==> config.mk <==
export PLATFORM = asap7
export DESIGN_NAME = cmp_seq_ctrl
export DESIGN_NICKNAME = d
export VERILOG_FILES = /design/src/rtl/cmp_seq_pkg.sv /design/src/rtl/nib_eq4.sv /design/src/rtl/cmp_seq_ctrl.sv
export SDC_FILE = /design/constraint.sdc
export NUM_CORES = 1
export LEC_CHECK = 0
export ABC_CLOCK_PERIOD_IN_PS = 539
export BUFFER_PORTS_ARGS = -buffer_cell BUFx2_ASAP7_75t_R
export CAP_MARGIN = 5
export CORE_MARGIN = 3
export CORE_UTILIZATION = 30
export CORNER = BC
export CTS_CLUSTER_SIZE = 16
export DETAILED_ROUTE_END_ITERATION = 16
export GPL_TIMING_DRIVEN = 0
export MAX_ROUTING_LAYER = M5
export PLACE_DENSITY = 0.49
export SLEW_MARGIN = 20
export SYNTH_ARGS = -nofsm -noshare
export SYNTH_HDL_FRONTEND = slang
export SYNTH_SLANG_ARGS = --single-unit
export TNS_END_PERCENT = 50
==> constraint.sdc <==
# times in ps, capacitances in fF
create_clock -name clk -period 539 [get_ports clk]
set_input_delay 26.95 -clock clk [delete_from_list [all_inputs] [get_ports clk]]
set_output_delay 26.95 -clock clk [all_outputs]
set_load 5 [all_outputs]
==> src/rtl/cmp_seq_pkg.sv <==
// Shared types and constants for the sequential nibble-compare controller.
package cmp_seq_pkg;

  typedef enum logic [1:0] {
    S_IDLE = 2'd0,
    S_CMP  = 2'd1,
    S_RESP = 2'd2
  } state_t;

  localparam logic REQ0 = 1'b0;
  localparam logic REQ1 = 1'b1;

endpackage

==> src/rtl/nib_eq4.sv <==
// Combinational 4-bit equality unit; the single shared compare resource.
module nib_eq4 (
  input  logic [3:0] a_i,
  input  logic [3:0] b_i,
  output logic       eq_o
);

  assign eq_o = (a_i == b_i);

endmodule

==> src/rtl/cmp_seq_ctrl.sv <==
// Two-requester equality compare engine: round-robin accept, then an
// LSB-first nibble walk through one shared nib_eq4 with early exit on mismatch.
module cmp_seq_ctrl
  import cmp_seq_pkg::*;
#(
  parameter int NIBBLES = 4,
  parameter int IDX_W   = 2
) (
  input  logic                   clk,
  input  logic                   rst,
  input  logic                   req0_valid,
  input  logic [4*NIBBLES-1:0]   req0_a,
  input  logic [4*NIBBLES-1:0]   req0_b,
  output logic                   req0_ready,
  input  logic                   req1_valid,
  input  logic [4*NIBBLES-1:0]   req1_a,
  input  logic [4*NIBBLES-1:0]   req1_b,
  output logic                   req1_ready,
  output logic                   rsp_valid,
  input  logic                   rsp_ready,
  output logic                   rsp_id,
  output logic                   rsp_eq,
  output logic [IDX_W-1:0]       rsp_idx,
  output logic                   busy
);

  localparam int                W        = 4 * NIBBLES;
  localparam logic [IDX_W-1:0]  LAST_IDX = IDX_W'(NIBBLES - 1);

  state_t             state_q, state_d;
  logic [IDX_W-1:0]   idx_q, idx_d;
  logic               last_q, last_d;
  logic [W-1:0]       a_q, a_d;
  logic [W-1:0]       b_q, b_d;
  logic               id_q, id_d;
  logic               eq_q, eq_d;
  logic [IDX_W-1:0]   rsp_idx_q, rsp_idx_d;

  logic               grant_id;
  logic               nib_match;
  logic [3:0]         nib_a;
  logic [3:0]         nib_b;

  assign nib_a = a_q[4*idx_q +: 4];
  assign nib_b = b_q[4*idx_q +: 4];

  nib_eq4 u_nib_eq4 (
    .a_i  (nib_a),
    .b_i  (nib_b),
    .eq_o (nib_match)
  );

  // NOTE: every signal written here gets a default first, so no path leaves
  // one unassigned and no latch is inferred.
  always_comb begin
    state_d    = state_q;
    idx_d      = idx_q;
    last_d     = last_q;
    a_d        = a_q;
    b_d        = b_q;
    id_d       = id_q;
    eq_d       = eq_q;
    rsp_idx_d  = rsp_idx_q;
    req0_ready = 1'b0;
    req1_ready = 1'b0;

    // With both valid, the requester that did not win last time goes next.
    if (req0_valid && req1_valid) grant_id = ~last_q;
    else if (req1_valid)          grant_id = REQ1;
    else                          grant_id = REQ0;

    case (state_q)
      S_IDLE: begin
        if ((req0_valid || req1_valid) && !rst) begin
          req0_ready = (grant_id == REQ0);
          req1_ready = (grant_id == REQ1);
          a_d        = (grant_id == REQ1) ? req1_a : req0_a;
          b_d        = (grant_id == REQ1) ? req1_b : req0_b;
          id_d       = grant_id;
          last_d     = grant_id;
          idx_d      = '0;
          state_d    = S_CMP;
        end
      end
      S_CMP: begin
        if (!nib_match) begin
          eq_d      = 1'b0;
          rsp_idx_d = idx_q;
          state_d   = S_RESP;
        end else if (idx_q == LAST_IDX) begin
          eq_d      = 1'b1;
          rsp_idx_d = LAST_IDX;
          state_d   = S_RESP;
        end else begin
          idx_d     = idx_q + IDX_W'(1);
        end
      end
      S_RESP: begin
        if (rsp_ready) state_d = S_IDLE;
      end
      default: state_d = S_IDLE;
    endcase
  end

  // NOTE: state is updated with non-blocking assignments so every register
  // samples the values from before this edge.
  always_ff @(posedge clk or posedge rst) begin
    if (rst) begin
      state_q   <= S_IDLE;
      idx_q     <= '0;
      last_q    <= REQ1;
      // NOTE: operand latches are reset too, so an aborted compare leaves no
      // stale data behind.
      a_q       <= '0;
      b_q       <= '0;
      id_q      <= 1'b0;
      eq_q      <= 1'b0;
      rsp_idx_q <= '0;
    end else begin
      state_q   <= state_d;
      idx_q     <= idx_d;
      last_q    <= last_d;
      a_q       <= a_d;
      b_q       <= b_d;
      id_q      <= id_d;
      eq_q      <= eq_d;
      rsp_idx_q <= rsp_idx_d;
    end
  end

  assign rsp_valid = (state_q == S_RESP);
  assign busy      = (state_q != S_IDLE);
  assign rsp_id    = id_q;
  assign rsp_eq    = eq_q;
  assign rsp_idx   = rsp_idx_q;

endmodule

==> flow_summary.json, run 1 <==
{
  "status": "finished, final reports clean",
  "core_sq_um": 115,
  "wl_m4_um": 129,
  "power_density_nw_per_um2": 12700,
  "routedWlPerCell_um": 2.11,
  "diodes": 0,
  "arrival_ps": 212,
  "ir_drop_uv": 3740,
  "synth.avg_cell_area_sq_um": 0.143,
  "hold_ws_ps": 1.16,
  "grt.overflow.total": 0,
  "multi_input_area_sq_um": 17.5,
  "ys_warn_count": 1,
  "final_cell_mix": "BUFx2, INVx1, DFFASRHQNx1, TIEHIx1, OA211x2",
  "min_period_ps": 239,
  "fin_nets": 447,
  "period_share_pct": 44.4,
  "drc_errors": 0,
  "hold_buffers": 0,
  "path_clk_slew_ps": 17,
  "wl_m3_um": 372,
  "routed_wl_um": 960,
  "synth.distinct_cells": 34,
  "slew_viol_final": 0,
  "setup_violations": 0,
  "seq_area_frac_synth_pct": 42.9,
  "row_count": 39,
  "cts_made_buffers": 5,
  "crit_chain": "NAND2x2, NOR3x2, BUFx3, AND2x2, BUFx2",
  "cp_data_required_time_ps": 512,
  "die_w_um": 17.0,
  "cp_num_buf_inv": 2,
  "finalWeightedCongestion": 0.543,
  "tns_ps": 0,
  "cpMaxStageDelayCell": "DFFASRHQNx1",
  "fillers": 634,
  "relSlewSlack_pct": 72.9,
  "place_ws_ps": 346,
  "vias_per_cell": 5.76,
  "portBuffers": 76,
  "syn_to_final_growth_pct": 29.5,
  "path_class": "reg -> out",
  "mostFrequentLayoutCell": "BUFx2",
  "clock_latency_ps": 42,
  "cp_max_fo": 10,
  "clock_skew_ps": 2.28,
  "grt_max_degree": 18,
  "cts.sinks": 41,
  "wl_m2_um": 370,
  "grt_pass1_wl_um": 1430,
  "cts_setup_buffers": 0,
  "vias": 2619,
  "layout.cells.non_filler": 455,
  "place_inst": 449,
  "max-clock-path-buffers": 2,
  "htreeDepth": 2,
  "cts_resized": 0,
  "ys_ff_latch": 41,
  "seqCellArea_sq_um": 15.5,
  "worst_slack_ps": 300,
  "cts_tree": "done",
  "cp_slowest_stage_delay_ps": 61,
  "p_leak_nw": 24.1,
  "start_util_pct": 31.4,
  "dieArea_sq_um": 289,
  "end_kind": "output port",
  "rsz0062_at_grt": "no",
  "crit_family": "simple AND/OR/NAND/NOR gates",
  "max_cap_viol_count": 0,
  "drt_first_pass_iters": 4,
  "finalHoldViolCount": 0,
  "ant_nets": 0,
  "syn_area_sq_um": 36.2,
  "drt_iter0_markers": 71,
  "synthCells": 253,
  "worst_slew_pin_slew_ps": 86.8,
  "cts_root_buffer": "BUFx4",
  "die_h_um": 17.0,
  "grt_usage_pct": 5.23,
  "power_w": 0.000596,
  "clock.fmax_ghz": 4.18,
  "ios": 77,
  "worstHoldPathType": "in -> reg",
  "cp-start-kind": "flop",
  "place.detailed.hpwl_um": 811,
  "first_global_vias": 2585,
  "drive_gt1_share_pct": 42.7
}
## cells by family after synthesis
group / synth area share [%]
compound gates: 26.5
xor+xnor: 7.32
buf+inv: 8.73
flops: 42.9
other cells: 0.121
simple gates: 14.4
## Yosys cell counts
| cell type | instances | area, sq um |
|---|---|---|
| BUFx3 | 4 | 0.350 |
| TIEHIx1 | 1 | 0.0437 |
| NOR3x2 | 1 | 0.292 |
| AND2x2 | 6 | 0.525 |
| XNOR2x1 | 6 | 1.05 |
| INVx2 | 1 | 0.0583 |
| OA211x2 | 34 | 3.97 |
| NAND2x2 | 1 | 0.146 |
| NAND2x1 | 33 | 2.89 |
| AO21x2 | 1 | 0.102 |
| AOI211x1 | 1 | 0.175 |
| OA21x2 | 2 | 0.204 |
| AND5x1 | 2 | 0.233 |
| AO21x1 | 1 | 0.0875 |
| AND3x1 | 2 | 0.175 |
| BUFx6f | 1 | 0.146 |
| BUFx2 | 10 | 0.729 |
| OR2x2 | 2 | 0.175 |
| AOI221x1 | 1 | 0.204 |
| OR3x1 | 2 | 0.175 |
| AOI22x1 | 1 | 0.146 |
| OR5x1 | 1 | 0.117 |
| AO32x1 | 1 | 0.117 |
| OR3x4 | 1 | 0.131 |
| XNOR2x2 | 2 | 0.321 |
| OAI21x1 | 4 | 0.467 |
| AOI21x1 | 33 | 3.85 |
| AO22x1 | 1 | 0.131 |
| OR3x2 | 2 | 0.204 |
| AO22x2 | 1 | 0.146 |
| INVx1 | 43 | 1.88 |
| NOR2x1 | 2 | 0.175 |
| DFFASRHQNx1 | 41 | 15.5 |
| XOR2x2 | 8 | 1.28 |
## final timing paths
check                                 from          to  slack (ps)  cells past startpoint
worst max-delay path            state_q[1]  req0_ready         300                      5
worst min register to register      last_q      last_q          41                      1
max in group asynchronous              rst      b_q[0]         468                      3
min in group asynchronous              rst  state_q[1]           7                      2
worst min-delay path             rsp_ready  state_q[1]           1                      3
worst max register to register  state_q[1]     b_q[11]         346                      5
## worst reg2reg max path, stage by stage, from the launching register on
cell and delay (ps):
DFFASRHQNx1 61, NAND2x2 23, NOR3x2 23, BUFx2 28, OA211x2 35, AOI21x1 9
## per-layer routing
| layer | share of wire (%) | global-route usage [%] |
|---|---|---|
| M5 | 9.1 | 2.30 |
| M3 | 39 | 6.69 |
| M4 | 13 | 2.95 |
| M6 | 0 | - |
| M2 | 39 | 8.11 |
| M7 | 0 | - |
## layout make-up
cell class | count | area share [%]
flip-flops and latches | 41 | 33.1
multi-input cells | 152 | 37.3
clock buffers | 6 | 1.58
inverters | 44 | 4.13
plain buffers | 15 | 2.61
tie cells | 41 | 3.82
repair buffers | 78 | 12.6
well taps | 78 | 4.85
## flip-flops by register name, indices dropped and copies added (netlist names)
signal	count
rsp_eq	1
rsp_idx	2
last_q	1
state_q	2
a_q	16
rsp_id	1
idx_q	2
b_q	16
## power by group
group          internal (W)  switching (W)
sequential         0.000195      0.0000573
combinational      0.000150       0.000123
clock             0.0000348      0.0000359
## through the flow
stage                     util [%]  area [sq um]
after CTS                     40.6          46.9
final                         40.6          46.9
after detailed placement      40.0          46.2
after floorplan                  -          38.0
after global placement        39.7          45.8
after global routing          40.6          46.9
Note: power is estimated with default switching activity, not from simulation.
==> inputs of run 2 (changes only) <==
Settings changed: ABC_CLOCK_PERIOD_IN_PS 539 to 230.
Clock period 539 ps to 230 ps, I/O delays scaled along.
==> run 2 against run 1 <==
  * Final area rose by 11%
  * First-iteration DRC count fell by 20%
  * Register-to-register slack got worse by 310 ps
  * Worst setup slack got worse by 290 ps
  * Global-route usage rose by 0.19 points
  * Worst hold slack improved by 1.8 ps
==> flow_summary.json, run 2 (synthesized netlist as in run 1, its figures left out) <==
{
  "path_class": "reg -> out",
  "cp_data_required_time_ps": 219,
  "relSlewSlack_pct": 73.2,
  "crit_family": "simple AND/OR/NAND/NOR gates",
  "first_global_vias": 2828,
  "start_util_pct": 31.4,
  "busiest_layer": "M2",
  "htreeDepth": 2,
  "ios": 77,
  "p_leak_nw": 27.6,
  "finalHoldViolCount": 0,
  "cts_made_buffers": 5,
  "ant_nets": 0,
  "cts_resized": 0,
  "core_sq_um": 115,
  "status": "finished, final reports clean",
  "cpMaxStageDelayCell": "DFFASRHQNx1",
  "drt_first_pass_iters": 4,
  "worst_slew_pin_slew_ps": 85.8,
  "drc_errors": 0,
  "slew_viol_final": 0,
  "routed_wl_um": 983,
  "max_cap_viol_count": 0,
  "m4_usage_pct": 2.99,
  "place_area_sq_um": 46.2,
  "die_h_um": 17.0,
  "min_period_ps": 216,
  "path_clk_slew_ps": 17,
  "cp-start-kind": "flop",
  "fin_area_sq_um": 52.0,
  "portBuffers": 76,
  "drive_gt1_share_pct": 51.6,
  "rsz0062_at_grt": "no",
  "fin_nets": 516,
  "routedWlPerCell_um": 1.88,
  "ff2ff_path_depth": 6,
  "setup_violations": 0,
  "finalWeightedCongestion": 0.543,
  "cp_num_buf_inv": 2,
  "crit_cells": 5,
  "cp_slowest_stage_delay_ps": 56,
  "cts.sinks": 41,
  "arrival_ps": 204,
  "row_count": 39,
  "vias": 2884,
  "cts_tree": "done",
  "end_kind": "output port",
  "dieArea_sq_um": 289,
  "grt_usage_pct": 5.43,
  "clock_latency_ps": 42,
  "m3_usage_pct": 7.27,
  "worstHoldPathType": "in -> async",
  "power_density_nw_per_um2": 28000,
  "max-clock-path-buffers": 2,
  "clock.fmax_ghz": 4.63,
  "power_w": 0.00146,
  "grt_pass1_wl_um": 1500,
  "cp_max_fo": 10,
  "period_share_pct": 93.8,
  "grt.overflow.total": 0,
  "die_w_um": 17.0,
  "final_cell_mix": "BUFx2, INVx1, DFFASRHQNx1, TIEHIx1, OA211x2",
  "tns_ps": 0,
  "grt_max_degree": 18,
  "clock_skew_ps": 1.92,
  "layout.cells.non_filler": 524,
  "place_inst": 449,
  "mostFrequentLayoutCell": "BUFx2",
  "crit_chain": "NAND2x2, NOR3x2, BUFx3, AND2x2, BUFx2",
  "drt_iter0_markers": 57,
  "ir_drop_uv": 8910,
  "vias_per_cell": 5.50,
  "grtUsagem2_pct": 8.30,
  "diodes": 0,
  "place.detailed.hpwl_um": 811,
  "reg_top3": "a_q: 16 flops, b_q: 16 flops",
  "syn_to_final_growth_pct": 43.5,
  "cts_root_buffer": "BUFx4"
}
==> run 2: path summary, 6_finish.rpt <==
check                            from    endpoint  slack (ps)
setup / recovery           state_q[1]  req0_ready          14
hold / removal                    rst      rsp_id           3
setup reg to reg           state_q[1]     b_q[11]          33
hold reg to reg                b_q[8]      b_q[8]          41
max in group asynchronous         rst      a_q[0]         162
min in group clk            req0_a[9]      a_q[9]           8
==> run 2: power breakdown <==
part           internal, W  switching [W]
Sequential        0.000457       0.000133
Clock            0.0000816      0.0000830
Combinational     0.000397       0.000305
==> run 2: final cells by class <==
cell class,count,area (sq um)
tie cells,41,1.79
inverters,44,1.94
multi-input cells,152,17.5
plain buffers,15,1.22
flip-flops and latches,41,15.5
well taps,78,2.27
fillers,642,63.5
clock buffers,6,0.744
repair buffers,147,11.0
==> run 2: routing by layer <==
metal	vias to the layer above	routed length (um)
M7	-	0
M6	0	0
M3	129	402
M4	46	126
M2	1537	372
M5	0	81
M1	1172	-
==> run 2: what timing repair did <==
item,in CTS,in global routing
hold buffers,67,0
setup buffers,0,2
endpoints found under the setup margin,0,1
endpoints found under the hold margin,43,0
==> run 2: per-stage QoR <==
step / hold WS (ps) / worst slack, ps / utilization, %
finish: 2.95 / 14.2 / 45.0
global route: 6.57 / 6.43 / 45.0
CTS: 4.28 / 4.60 / 44.9
detailed placement: 31.2 / 40.5 / 40.0
global placement: 31.1 / 40.2 / 39.7
floorplan: 18.7 / 47.1 / -
==> run 2: tightest hold or removal path, stage by stage <==
cell   delay (ps)
BUFx2          10
BUFx2          15
INVx1          35
